==> config.mk <==
export PLATFORM = ihp-sg13g2
export DESIGN_NAME = pipelined_control_flat
export DESIGN_NICKNAME = d
export VERILOG_FILES = /design/src/rtl/pipelined_control_if.sv /design/src/rtl/pipelined_control.sv /design/src/flat_wrapper.sv
export SDC_FILE = /design/constraint.sdc
export NUM_CORES = 1
export LEC_CHECK = 0
export ABC_AREA = 0
export ABC_CLOCK_PERIOD_IN_PS = 1800
export BUFFER_PORTS_ARGS = -buffer_cell sg13g2_buf_2
export CORE_MARGIN = 24
export CORE_UTILIZATION = 54
export DETAILED_ROUTE_END_ITERATION = 10
export PLACE_DENSITY_LB_ADDON = 0.25
export REMOVE_ABC_BUFFERS = 1
export SKIP_CTS_REPAIR_TIMING = 1
export SLEW_MARGIN = 15
export SYNTH_ARGS = -nofsm -noshare
export SYNTH_HDL_FRONTEND = slang
export SYNTH_SLANG_ARGS = --single-unit
==> constraint.sdc <==
create_clock -name clk -period 1.8 [get_ports clk]
set_clock_uncertainty 0.15 [all_clocks]
set_input_delay 0.18 -clock clk [delete_from_list [all_inputs] [get_ports clk]]
set_output_delay 0.18 -clock clk [all_outputs]
set_load 0.1 [all_outputs]
==> src/rtl/pipelined_control_if.sv <==
// ---------------------------------------------------------------------------
// pipelined_control_if
// Bundles the decode-stage signals between IF/ID, the pipelined control unit
// and the ID/EX latch.
//   Upstream -> control : instr, instr_valid, stall_in, flush_in, syscall_ack
//   Control -> ID/EX     : ex_ctrl {RegDst, ALUsrc, ALUop}, mem_ctrl
//                          {MemWrite, MemRead}, wb_ctrl {RegWrite, MemToReg},
//                          jump, branch, jr_ctrl, jal_ctrl, branch_op,
//                          ctrl_valid
//   Control -> upstream  : stall_out, syscall_req, illegal, halted
// modport master: the side that feeds instructions and consumes the bundles.
// modport slave : the control unit itself.
// ---------------------------------------------------------------------------
interface pipelined_control_if #(
    parameter int ALUOP_W = 5
);
    logic [31:0]        instr;
    logic               instr_valid;
    logic               stall_in;
    logic               flush_in;
    logic               syscall_ack;
    logic [ALUOP_W+1:0] ex_ctrl;
    logic [1:0]         mem_ctrl;
    logic [1:0]         wb_ctrl;
    logic               jump;
    logic               branch;
    logic               jr_ctrl;
    logic               jal_ctrl;
    logic [2:0]         branch_op;
    logic               ctrl_valid;
    logic               stall_out;
    logic               syscall_req;
    logic               illegal;
    logic               halted;

    modport master (
        output instr, instr_valid, stall_in, flush_in, syscall_ack,
        input  ex_ctrl, mem_ctrl, wb_ctrl, jump, branch, jr_ctrl, jal_ctrl,
               branch_op, ctrl_valid, stall_out, syscall_req, illegal, halted
    );

    modport slave (
        input  instr, instr_valid, stall_in, flush_in, syscall_ack,
        output ex_ctrl, mem_ctrl, wb_ctrl, jump, branch, jr_ctrl, jal_ctrl,
               branch_op, ctrl_valid, stall_out, syscall_req, illegal, halted
    );
endinterface

==> src/rtl/pipelined_control.sv <==
// ---------------------------------------------------------------------------
// pipelined_control
// Registered, stall-aware MIPS control decoder between IF/ID and ID/EX.
// Decodes one instruction per cycle into EX/MEM/WB control bundles plus
// branch/jump controls, with one cycle of latency. Sequences multi-cycle DIV,
// holds a SYSCALL request until acknowledged, inserts bubbles on stall/flush
// and parks in a sticky HALT state after BREAK.
// Ports:
//   clk   : clock, all state on rising edge
//   rst_n : synchronous active-low reset
//   bus   : pipelined_control_if.slave (see interface header for members)
// ---------------------------------------------------------------------------
module pipelined_control #(
    parameter int ALUOP_W    = 5,
    parameter int DIV_CYCLES = 32
) (
    input  logic                  clk,
    input  logic                  rst_n,
    pipelined_control_if.slave    bus
);

    localparam int CNT_W = (DIV_CYCLES > 1) ? $clog2(DIV_CYCLES) : 1;

    localparam logic [ALUOP_W-1:0] OP_AND  = ALUOP_W'(0);
    localparam logic [ALUOP_W-1:0] OP_OR   = ALUOP_W'(1);
    localparam logic [ALUOP_W-1:0] OP_ADD  = ALUOP_W'(2);
    localparam logic [ALUOP_W-1:0] OP_LUI  = ALUOP_W'(3);
    localparam logic [ALUOP_W-1:0] OP_MFLO = ALUOP_W'(4);
    localparam logic [ALUOP_W-1:0] OP_MFHI = ALUOP_W'(5);
    localparam logic [ALUOP_W-1:0] OP_SUB  = ALUOP_W'(6);
    localparam logic [ALUOP_W-1:0] OP_SLT  = ALUOP_W'(7);
    localparam logic [ALUOP_W-1:0] OP_SLL  = ALUOP_W'(8);
    localparam logic [ALUOP_W-1:0] OP_SRA  = ALUOP_W'(9);
    localparam logic [ALUOP_W-1:0] OP_DIV  = ALUOP_W'(10);
    localparam logic [ALUOP_W-1:0] OP_MOVZ = ALUOP_W'(13);

    typedef struct packed {
        logic               reg_dst;
        logic               alu_src;
        logic [ALUOP_W-1:0] alu_op;
        logic               mem_write;
        logic               mem_read;
        logic               reg_write;
        logic               mem_to_reg;
        logic               jump;
        logic               branch;
        logic               jr;
        logic               jal;
        logic [2:0]         branch_op;
    } bundle_t;

    typedef enum logic [1:0] {RUN, DIV_WAIT, SYS_WAIT, HALT} state_t;

    state_t             state_reg, state_next;
    logic [CNT_W-1:0]   cnt_reg, cnt_next;
    bundle_t            bundle_reg, bundle_next;
    logic               valid_reg, valid_next;
    logic               stall_reg, stall_next;
    logic               sreq_reg, sreq_next;
    logic               illegal_reg, illegal_next;
    logic               halted_reg, halted_next;

    // Pure decode of the current instruction word.
    bundle_t            dec;
    logic               dec_ok;
    logic               is_div;
    logic               is_sys;
    logic               is_brk;
    logic               r_type;
    logic [ALUOP_W-1:0] r_op;

    always_comb begin
        dec    = '0;
        dec_ok = 1'b1;
        is_div = 1'b0;
        is_sys = 1'b0;
        is_brk = 1'b0;
        r_type = 1'b0;
        r_op   = OP_AND;
        case (bus.instr[31:26])
            6'h00: begin
                // The all-zero word is the canonical NOP (SLL $0,$0,0) and
                // carries no control at all, unlike a real SLL.
                if (bus.instr != 32'd0) begin
                    case (bus.instr[5:0])
                        6'h00:        begin r_type = 1'b1; r_op = OP_SLL;  end
                        6'h03:        begin r_type = 1'b1; r_op = OP_SRA;  end
                        6'h08:        begin dec.jump = 1'b1; dec.jr = 1'b1; end
                        6'h0A:        begin r_type = 1'b1; r_op = OP_MOVZ; end
                        6'h0C:        begin dec.reg_write = 1'b1; is_sys = 1'b1; end
                        6'h0D:        is_brk = 1'b1;
                        6'h10:        begin r_type = 1'b1; r_op = OP_MFHI; end
                        6'h12:        begin r_type = 1'b1; r_op = OP_MFLO; end
                        6'h1A:        begin r_type = 1'b1; r_op = OP_DIV; is_div = 1'b1; end
                        6'h20, 6'h21: begin r_type = 1'b1; r_op = OP_ADD;  end
                        6'h22, 6'h23: begin r_type = 1'b1; r_op = OP_SUB;  end
                        6'h24:        begin r_type = 1'b1; r_op = OP_AND;  end
                        6'h25:        begin r_type = 1'b1; r_op = OP_OR;   end
                        6'h2A:        begin r_type = 1'b1; r_op = OP_SLT;  end
                        default:      dec_ok = 1'b0;
                    endcase
                end
            end
            // REGIMM: only BLTZ (rt == 0) is supported.
            6'h01: begin
                if (bus.instr[20:16] == 5'd0) begin
                    dec.branch    = 1'b1;
                    dec.branch_op = 3'b110;
                end else begin
                    dec_ok = 1'b0;
                end
            end
            6'h02: dec.jump = 1'b1;
            6'h03: begin dec.jump = 1'b1; dec.jal = 1'b1; dec.reg_write = 1'b1; end
            6'h04: begin dec.branch = 1'b1; dec.branch_op = 3'b001; end
            6'h05: begin dec.branch = 1'b1; dec.branch_op = 3'b100; end
            6'h08, 6'h09: begin dec.reg_write = 1'b1; dec.alu_src = 1'b1; dec.alu_op = OP_ADD; end
            6'h0C: begin dec.reg_write = 1'b1; dec.alu_src = 1'b1; dec.alu_op = OP_AND; end
            6'h0D: begin dec.reg_write = 1'b1; dec.alu_src = 1'b1; dec.alu_op = OP_OR;  end
            6'h0F: begin dec.reg_write = 1'b1; dec.alu_src = 1'b1; dec.alu_op = OP_LUI; end
            6'h23: begin
                dec.mem_read   = 1'b1;
                dec.mem_to_reg = 1'b1;
                dec.reg_write  = 1'b1;
                dec.alu_src    = 1'b1;
                dec.alu_op     = OP_ADD;
            end
            6'h28, 6'h2B: begin dec.mem_write = 1'b1; dec.alu_src = 1'b1; dec.alu_op = OP_ADD; end
            default: dec_ok = 1'b0;
        endcase
        if (r_type) begin
            dec.reg_dst   = 1'b1;
            dec.reg_write = 1'b1;
            dec.alu_op    = r_op;
        end
    end

    // Next-state and next-output logic; every register defaults to a bubble.
    always_comb begin
        state_next   = state_reg;
        cnt_next     = cnt_reg;
        bundle_next  = '0;
        valid_next   = 1'b0;
        stall_next   = 1'b0;
        sreq_next    = 1'b0;
        illegal_next = 1'b0;
        halted_next  = 1'b0;
        case (state_reg)
            RUN: begin
                if (bus.flush_in || bus.stall_in || !bus.instr_valid) begin
                    // bubble
                end else if (!dec_ok) begin
                    illegal_next = 1'b1;
                end else if (is_brk) begin
                    halted_next = 1'b1;
                    stall_next  = 1'b1;
                    state_next  = HALT;
                end else begin
                    bundle_next = dec;
                    valid_next  = 1'b1;
                    if (is_div && (DIV_CYCLES > 1)) begin
                        cnt_next   = CNT_W'(DIV_CYCLES - 1);
                        stall_next = 1'b1;
                        state_next = DIV_WAIT;
                    end else if (is_sys) begin
                        sreq_next  = 1'b1;
                        stall_next = 1'b1;
                        state_next = SYS_WAIT;
                    end
                end
            end
            DIV_WAIT: begin
                // Counter was loaded with DIV_CYCLES-1; the edge that takes it
                // to zero releases the stall, giving DIV_CYCLES-1 stall cycles.
                cnt_next = cnt_reg - 1'b1;
                if (cnt_reg <= CNT_W'(1)) begin
                    state_next = RUN;
                end else begin
                    stall_next = 1'b1;
                end
            end
            SYS_WAIT: begin
                if (bus.syscall_ack) begin
                    state_next = RUN;
                end else begin
                    sreq_next  = 1'b1;
                    stall_next = 1'b1;
                end
            end
            HALT: begin
                halted_next = 1'b1;
                stall_next  = 1'b1;
            end
            default: state_next = RUN;
        endcase
    end

    always_ff @(posedge clk) begin
        if (!rst_n) begin
            state_reg   <= RUN;
            cnt_reg     <= '0;
            bundle_reg  <= '0;
            valid_reg   <= 1'b0;
            stall_reg   <= 1'b0;
            sreq_reg    <= 1'b0;
            illegal_reg <= 1'b0;
            halted_reg  <= 1'b0;
        end else begin
            state_reg   <= state_next;
            cnt_reg     <= cnt_next;
            bundle_reg  <= bundle_next;
            valid_reg   <= valid_next;
            stall_reg   <= stall_next;
            sreq_reg    <= sreq_next;
            illegal_reg <= illegal_next;
            halted_reg  <= halted_next;
        end
    end

    assign bus.ex_ctrl     = {bundle_reg.reg_dst, bundle_reg.alu_src, bundle_reg.alu_op};
    assign bus.mem_ctrl    = {bundle_reg.mem_write, bundle_reg.mem_read};
    assign bus.wb_ctrl     = {bundle_reg.reg_write, bundle_reg.mem_to_reg};
    assign bus.jump        = bundle_reg.jump;
    assign bus.branch      = bundle_reg.branch;
    assign bus.jr_ctrl     = bundle_reg.jr;
    assign bus.jal_ctrl    = bundle_reg.jal;
    assign bus.branch_op   = bundle_reg.branch_op;
    assign bus.ctrl_valid  = valid_reg;
    assign bus.stall_out   = stall_reg;
    assign bus.syscall_req = sreq_reg;
    assign bus.illegal     = illegal_reg;
    assign bus.halted      = halted_reg;

endmodule
==> src/flat_wrapper.sv <==
// flat-port wrapper written by rule: the top's interface ports become plain ports
module pipelined_control_flat 
#(
    parameter int ALUOP_W    = 5,
    parameter int DIV_CYCLES = 32
)
  (clk, rst_n, bus_instr, bus_instr_valid, bus_stall_in, bus_flush_in, bus_syscall_ack, bus_ex_ctrl, bus_mem_ctrl, bus_wb_ctrl, bus_jump, bus_branch, bus_jr_ctrl, bus_jal_ctrl, bus_branch_op, bus_ctrl_valid, bus_stall_out, bus_syscall_req, bus_illegal, bus_halted);
  pipelined_control_if #(.ALUOP_W(ALUOP_W)) bus_i ();
  input  logic clk;
  input  logic rst_n;
  input wire logic [$bits(bus_i.instr)-1:0] bus_instr;
  input wire logic [$bits(bus_i.instr_valid)-1:0] bus_instr_valid;
  input wire logic [$bits(bus_i.stall_in)-1:0] bus_stall_in;
  input wire logic [$bits(bus_i.flush_in)-1:0] bus_flush_in;
  input wire logic [$bits(bus_i.syscall_ack)-1:0] bus_syscall_ack;
  output wire logic [$bits(bus_i.ex_ctrl)-1:0] bus_ex_ctrl;
  output wire logic [$bits(bus_i.mem_ctrl)-1:0] bus_mem_ctrl;
  output wire logic [$bits(bus_i.wb_ctrl)-1:0] bus_wb_ctrl;
  output wire logic [$bits(bus_i.jump)-1:0] bus_jump;
  output wire logic [$bits(bus_i.branch)-1:0] bus_branch;
  output wire logic [$bits(bus_i.jr_ctrl)-1:0] bus_jr_ctrl;
  output wire logic [$bits(bus_i.jal_ctrl)-1:0] bus_jal_ctrl;
  output wire logic [$bits(bus_i.branch_op)-1:0] bus_branch_op;
  output wire logic [$bits(bus_i.ctrl_valid)-1:0] bus_ctrl_valid;
  output wire logic [$bits(bus_i.stall_out)-1:0] bus_stall_out;
  output wire logic [$bits(bus_i.syscall_req)-1:0] bus_syscall_req;
  output wire logic [$bits(bus_i.illegal)-1:0] bus_illegal;
  output wire logic [$bits(bus_i.halted)-1:0] bus_halted;
  assign bus_i.instr = bus_instr;
  assign bus_i.instr_valid = bus_instr_valid;
  assign bus_i.stall_in = bus_stall_in;
  assign bus_i.flush_in = bus_flush_in;
  assign bus_i.syscall_ack = bus_syscall_ack;
  assign bus_ex_ctrl = bus_i.ex_ctrl;
  assign bus_mem_ctrl = bus_i.mem_ctrl;
  assign bus_wb_ctrl = bus_i.wb_ctrl;
  assign bus_jump = bus_i.jump;
  assign bus_branch = bus_i.branch;
  assign bus_jr_ctrl = bus_i.jr_ctrl;
  assign bus_jal_ctrl = bus_i.jal_ctrl;
  assign bus_branch_op = bus_i.branch_op;
  assign bus_ctrl_valid = bus_i.ctrl_valid;
  assign bus_stall_out = bus_i.stall_out;
  assign bus_syscall_req = bus_i.syscall_req;
  assign bus_illegal = bus_i.illegal;
  assign bus_halted = bus_i.halted;
  pipelined_control #(.ALUOP_W(ALUOP_W), .DIV_CYCLES(DIV_CYCLES)) u_core (.clk(clk), .rst_n(rst_n), .bus(bus_i));
endmodule
==> metrics.cfg, run 1 <==
[clocking]
cts.htree.levels=2
cts_tree=built
clk_pin_slew_ns=0.05
clock-sinks=28
clockBufferDepth=2
cts-buffers-inserted=5
clk_latency_ns=0.19
clock-root-buffer=buf_4

[drt]
wl_per_cell_um=22.51
final_antenna_net_count=0
vias=2129
drtIter0Drc=152
wl_um=8147
drc_errors=0
first_pass_iters=4
vias_per_cell=5.881

[final_layout]
finalInstanceArea_mm2=0.004394
final_cells=362
final_layout_size_suffix_gt1_share_pct=18.78
largest_register_ffs=6
fin_util_pct=71.66
diodes=0
nets=402
area_growth_pct=22.45

[die]
core_mm2=0.006133
die-area_mm2=0.01678
die-width_um=129.5
start_util_pct=58.52
ios=61
die_y_um=129.5
fp-row-count=20
nWellTaps=0

[synthesis]
synth.top_cells.by_count=nor2_1 (30), dfrbpq_1 (28), o21ai_1 (24)
synth_compound_gate_area_share_pct=16.07
synth_mux_area_share_pct=0.5056
synth_ff_type=dfrbpq_1
synthCells=265
synth-simple-area-share_pct=37.72
synth.most_common_cell=nor2_1
syn_area_per_cell_um2=13.54
synthTopCellsByArea=dfrbpq_1 (38%), nor2_1 (6.1%), o21ai_1 (6.1%)
yosysUniqueCellTypes=33
synth-seq-cells=28
synth.largest_area_cell=dfrbpq_1
ys_seq_area_share_pct=38.22
synth_comb_area_leader=simple AND/OR/NAND/NOR gates
synth_top_area_share_pct=38.22
netlist_area_mm2=0.003589
synth_xor_area_share_pct=0.4045
synth_warnings=1

[timing]
drv_fanout=0
setup_viol=0
worst_slew_pin_slew_ns=0.2652
finalCritPeriodShare_pct=75.09
layout_setup_ws_ns=0.4484
fin_setup_tns_ns=0
finalHoldViolCount=0
fin_crit_ns=1.352
rsz0062_at_grt=false
whs_ns=0.03739
clock.fmax_ghz=0.7399
drv_slew=0
relSlewSlack_pct=89.42

[global_route]
grt_pass1_wl_um=12660
grt.total_usage_pct=6.732
grt_pass1_vias=2164
overflow=0
antenna_found_initial=0
grt_start_max_net_pins=9

[place]
gp_congestion=0.5832
place_area_mm2=0.004322
place_hpwl_um=6827
port_buffers=59
dp_cells=357
place_ws_ns=0.2684

[setup_path]
worstReg2RegStart=u_core.state_reg[0]
cp_data_required_time_ns=1.70
r2r_setup_slack_ns=0.45
worst-setup-path-type=register to register
arrival_ns=1.25
rr_worst_depth=6
r2r-end=u_core.bus.mem_ctrl[0]
cp-end-kind=register
worstSetupStartpointType=register
cp_max_fo=6

[status]
outcome=complete, no violations

[pwr]
seqPwrFrac_pct=69.2
p_per_area_mw_per_mm2=276.0
p_total_mw=1.213
clockPowerShare_pct=18.1
ir_drop_mv=1.254
internal_power_mw=1.001
swShare_pct=17.43
p_leak_nw=125.4
combPwrFrac_pct=12.6
p_switching_uw=211.4

[worst_hold_path]
hold_path.startpoint=rst_n
hp-class=input pin to register
whs_path_depth=3
whs_endpoint=u_core.cnt_reg[3]

[job]
max-cap-violations=0

==> cell families after synthesis <==
logic type / after synthesis
AO/OA/AOI/OAI: 58
flip-flops: 28
other: 2
buffers and inverters: 30
AND/OR/NAND/NOR: 145
multiplexers: 1
XOR/XNOR: 1
==> cell usage in the layout (no fill, tap or decap), types with 2 or more instances in the layout <==
master    netlist  routed
a221oi_1        6       6
dfrbpq_1       28      28
nor4_1         12      12
buf_4           2       5
nand3b_1        5       5
nor2b_1        12      12
buf_2           6      59
a21oi_1        20      20
nand4_1         7       7
and2_1          8       8
inv_1          11      11
or2_1           3       3
a22oi_1         6       6
nor3_1         13      13
nand3_1         7       7
nand2b_1       13      13
or3_1           3       3
nor2_1         30      30
nand2_1        21      21
or4_1           3       3
buf_1          10      25
tiehi           1      28
and4_1          2       2
o21ai_1        24      24
nor4_2          2       2
and3_1          2       2
a21o_1          2       2
==> worst max-delay path: stages, from the launching register on <==
cell and delay, ns:
dfrbpq_1 0.19, nand2b_1 0.13, nor4_1 0.23, buf_1 0.15, o21ai_1 0.06, buf_1 0.14, nor4_1 0.17
==> metal layers <==
layer | vias up | track usage [%] | routed length (um) | share of wire, %
Metal1 | 1124 | - | - | -
Metal5 | - | 0 | 0 | 0
Metal4 | 0 | 0.2839 | 328 | 4.0
Metal2 | 940 | 15.81 | 3864 | 47
Metal3 | 65 | 11.36 | 3955 | 49
==> area by class of cell <==
type,instances,area (um^2)
Multi-Input combinational cell,205,1963
Fill cell,322,1738
Sequential cell,28,1372
Timing Repair Buffer,84,716.7
Tie cell,29,210.5
Clock buffer,5,72.58
Inverter,11,59.88
==> how the worst max path moves through the flow <==
stage / startpoint / end / slack (ns) / cells after the start
finish: u_core.state_reg[0] / u_core.bus.mem_ctrl[0] / 0.45 / 6
global route: u_core.state_reg[0] / u_core.bus.mem_ctrl[0] / 0.29 / 6
CTS: u_core.state_reg[0] / u_core.bus.branch_op[0] / 0.45 / 6
detailed placement: bus_instr[29] / u_core.cnt_reg[2] / 0.27 / 6
global placement: bus_instr[29] / u_core.cnt_reg[2] / 0.30 / 6
floorplan: bus_instr[28] / u_core.bus.mem_ctrl[0] / 0.45 / 5
==> power groups by stage <==
| stage | Combinational [mW] | Clock [mW] | Sequential, mW |
|---|---|---|---|
| after floorplan | 0.0708 | 0 | 0.855 |
| after global placement | 0.146 | 0 | 0.851 |
| after detailed placement | 0.148 | 0 | 0.851 |
| after CTS | 0.149 | 0.227 | 0.839 |
| after global routing | 0.169 | 0.247 | 0.838 |
| final | 0.153 | 0.220 | 0.840 |
Power figures use the tool's default switching activity.
==> run 2: changes to the inputs <==
ABC_CLOCK_PERIOD_IN_PS = 1200   (was 1800)
CORE_UTILIZATION = 49   (was 54)
clock period = 1.2 ns   (was 1.8 ns; I/O delays follow)
==> run 2 against run 1 <==
  * The flow now finishes with violations (setup timing)
  * Hold slack lost 0.0034 ns
  * Clock-buffer cell count unchanged
  * Clock power is 59% higher
  * Cell area grew 21%
  * Critical path depth grew 3
  * Cell count up 24%
==> metrics.cfg, run 2 (same netlist as run 1, synthesis figures left out) <==
[drt]
final_antenna_net_count=0  ; unchanged
vias_per_cell=5.574  ; -5.2%
wl_per_cell_um=22.04  ; -2.1%
first_pass_iters=4  ; unchanged
wl_um=9873  ; +21%
drc_errors=0  ; unchanged
vias=2497  ; +17%
drtIter0Drc=145  ; -4.6%

[timing]
relSlewSlack_pct=89.15  ; -0.28 points
drv_fanout=0  ; unchanged
rsz0062_at_grt=true
layout_setup_ws_ns=-0.1704  ; -0.6188 ns
fin_crit_ns=1.370
drv_slew=0  ; unchanged
worst_slew_pin_slew_ns=0.2721  ; +0.006914 ns
finalHoldViolCount=0  ; unchanged
clock.fmax_ghz=0.7297
finalCritPeriodShare_pct=114.2
setup_viol=13  ; +13
fin_setup_tns_ns=-1.290  ; -1.290 ns

[die]
start_util_pct=52.92  ; -5.6 points
die-width_um=133.6  ; +3.1%
fp-row-count=21  ; +5.0%
ios=61  ; unchanged
die-area_mm2=0.01784  ; +6.4%
core_mm2=0.006782  ; +11%
nWellTaps=0  ; unchanged
die_y_um=133.6  ; +3.1%

[setup_path]
crit_path_max_incr_delay_ns=0.29  ; +0.06 ns
rr_worst_depth=7  ; +1
path_cells=buf_2 -> buf_8 -> nor2b_2 -> a22oi_1 -> nand4_1 -> a221oi_1 -> buf_2 -> buf_8 -> and2_1
r2r_setup_slack_ns=-0.03  ; -0.48 ns
cp-end-kind=register
r2r-end=u_core.bus.mem_ctrl[0]
cp_max_fo=7  ; +1
crit_path_top_delay_cell=a221oi_1
worstSetupStartpointType=input pin
worstReg2RegStart=u_core.state_reg[0]
arrival_ns=1.31  ; +0.06 ns
cp_num_buf_inv=4  ; +2
worst-setup-path-type=input pin to register
cpLargestDelayFamily=buffers and inverters
cp_data_required_time_ns=1.14  ; -0.56 ns

[clocking]
clockBufferDepth=2  ; unchanged
clock-sinks=28  ; unchanged
cts_tree=built
cts-buffers-inserted=5  ; unchanged
clk_pin_slew_ns=0.05  ; about the same
cts.htree.levels=2  ; unchanged
clk_latency_ns=0.20  ; about the same
clock-root-buffer=buf_4

[pwr]
p_leak_nw=125.6  ; +0.17%
p_per_area_mw_per_mm2=363.4  ; +32%
ir_drop_mv=3.179  ; +150%
p_total_mw=1.937  ; +60%

[final_layout]
layout_commonest_cell=buf_1
largest_register_ffs=6  ; unchanged
area_growth_pct=48.48
layout_common_cells=buf_1 (83), buf_2 (73), dfrbpq_1 (28), tiehi (28), nor2_1 (26)
fillerInstances=294  ; -8.7%
diodes=0  ; unchanged
final_layout_size_suffix_gt1_share_pct=24.55  ; +5.8 points
finalInstanceArea_mm2=0.005329  ; +21%
fin_util_pct=78.57  ; +6.9 points
nets=488  ; +21%

[global_route]
antenna_found_initial=0  ; unchanged
grt.total_usage_pct=7.016  ; +0.28 points
grt_pass1_wl_um=14370  ; +14%
overflow=0  ; unchanged
grt_start_max_net_pins=9  ; unchanged
grt_pass1_vias=2448  ; +13%

[status]
violations=setup timing
outcome=finished with violations

[worst_hold_path]
whs_path_depth=4  ; +1
whs_endpoint=u_core.bus.syscall_req
hp-class=input pin to register
hold_path.startpoint=rst_n

[job]
max-cap-violations=0  ; unchanged

[place]
place_area_mm2=0.004961  ; +15%
gp_congestion=0.5763  ; -1.2%
place_hpwl_um=7876  ; +15%
port_buffers=59  ; unchanged
place_ws_ns=-0.2369  ; -0.5053 ns

run 2: cell count changes in the layout (fill, tap and decap cells not counted), moves of 2 or more:
cell           delta
buf_1            +58
nor4_2            +3
nor2b_2           +2
buf_2            +14
nor2b_1           -2
dlygate4sd3_1     +3
nor2_2            +4
nor3_1            -6
nor2_1            -4
nor3_2            +6
nor4_1            -3
buf_4             +3
buf_8             +8
run 2: worst min-delay path, delay by kind of cell:
kind	cells	cell delay, ns
buffers and inverters	2	0.15
AND/OR/NAND/NOR	1	0.04
AO/OA/AOI/OAI	1	0.04
run 2: stage by stage:
| stage | instances | hold WS (ns) |
|---|---|---|
| finish | 448 | 0.03397 |
| global placement | 431 | 0.1601 |
| global route | 448 | 0.04240 |
| floorplan | 273 | 0.05707 |
| CTS | 436 | -0.01620 |
| detailed placement | 431 | 0.1678 |
run 2: routing by layer:
metal,vias to the layer above,routed length (um),track usage [%]
Metal1,1302,-,-
Metal2,1081,4830,16.56
Metal3,114,4412,11.84
Metal4,0,630,0.1812
Metal5,-,0,0
run 2: worst max-delay path by stage:
stage / slack (ns) / start / end / cells after the start
6_report: -0.17 / bus_instr[29] / u_core.bus.illegal / 9
5_1_grt: -0.18 / bus_instr[29] / u_core.bus.mem_ctrl[0] / 7
4_1_cts: -0.12 / u_core.state_reg[0] / u_core.bus.mem_ctrl[0] / 7
3_5_place_dp: -0.24 / bus_instr[28] / u_core.bus.mem_ctrl[0] / 7
3_3_place_gp: -0.15 / bus_instr[29] / u_core.bus.illegal / 8
2_1_floorplan: -0.13 / u_core.state_reg[0] / u_core.bus.mem_ctrl[0] / 4
run 2: final cells by class:
cell class | instances | area (um^2) | area share (%)
tie cells | 29 | 210.5 | 3.950
inverters | 11 | 59.88 | 1.124
flip-flops and latches | 28 | 1372 | 25.74
clock buffers | 5 | 72.58 | 1.362
repair buffers | 170 | 1546 | 29.01
multi-input cells | 205 | 2068 | 38.82
run 2: power breakdown:
part	internal (mW)	switching [mW]
Combinational	0.153	0.175
Sequential	1.26	0.000334
Clock	0.154	0.195
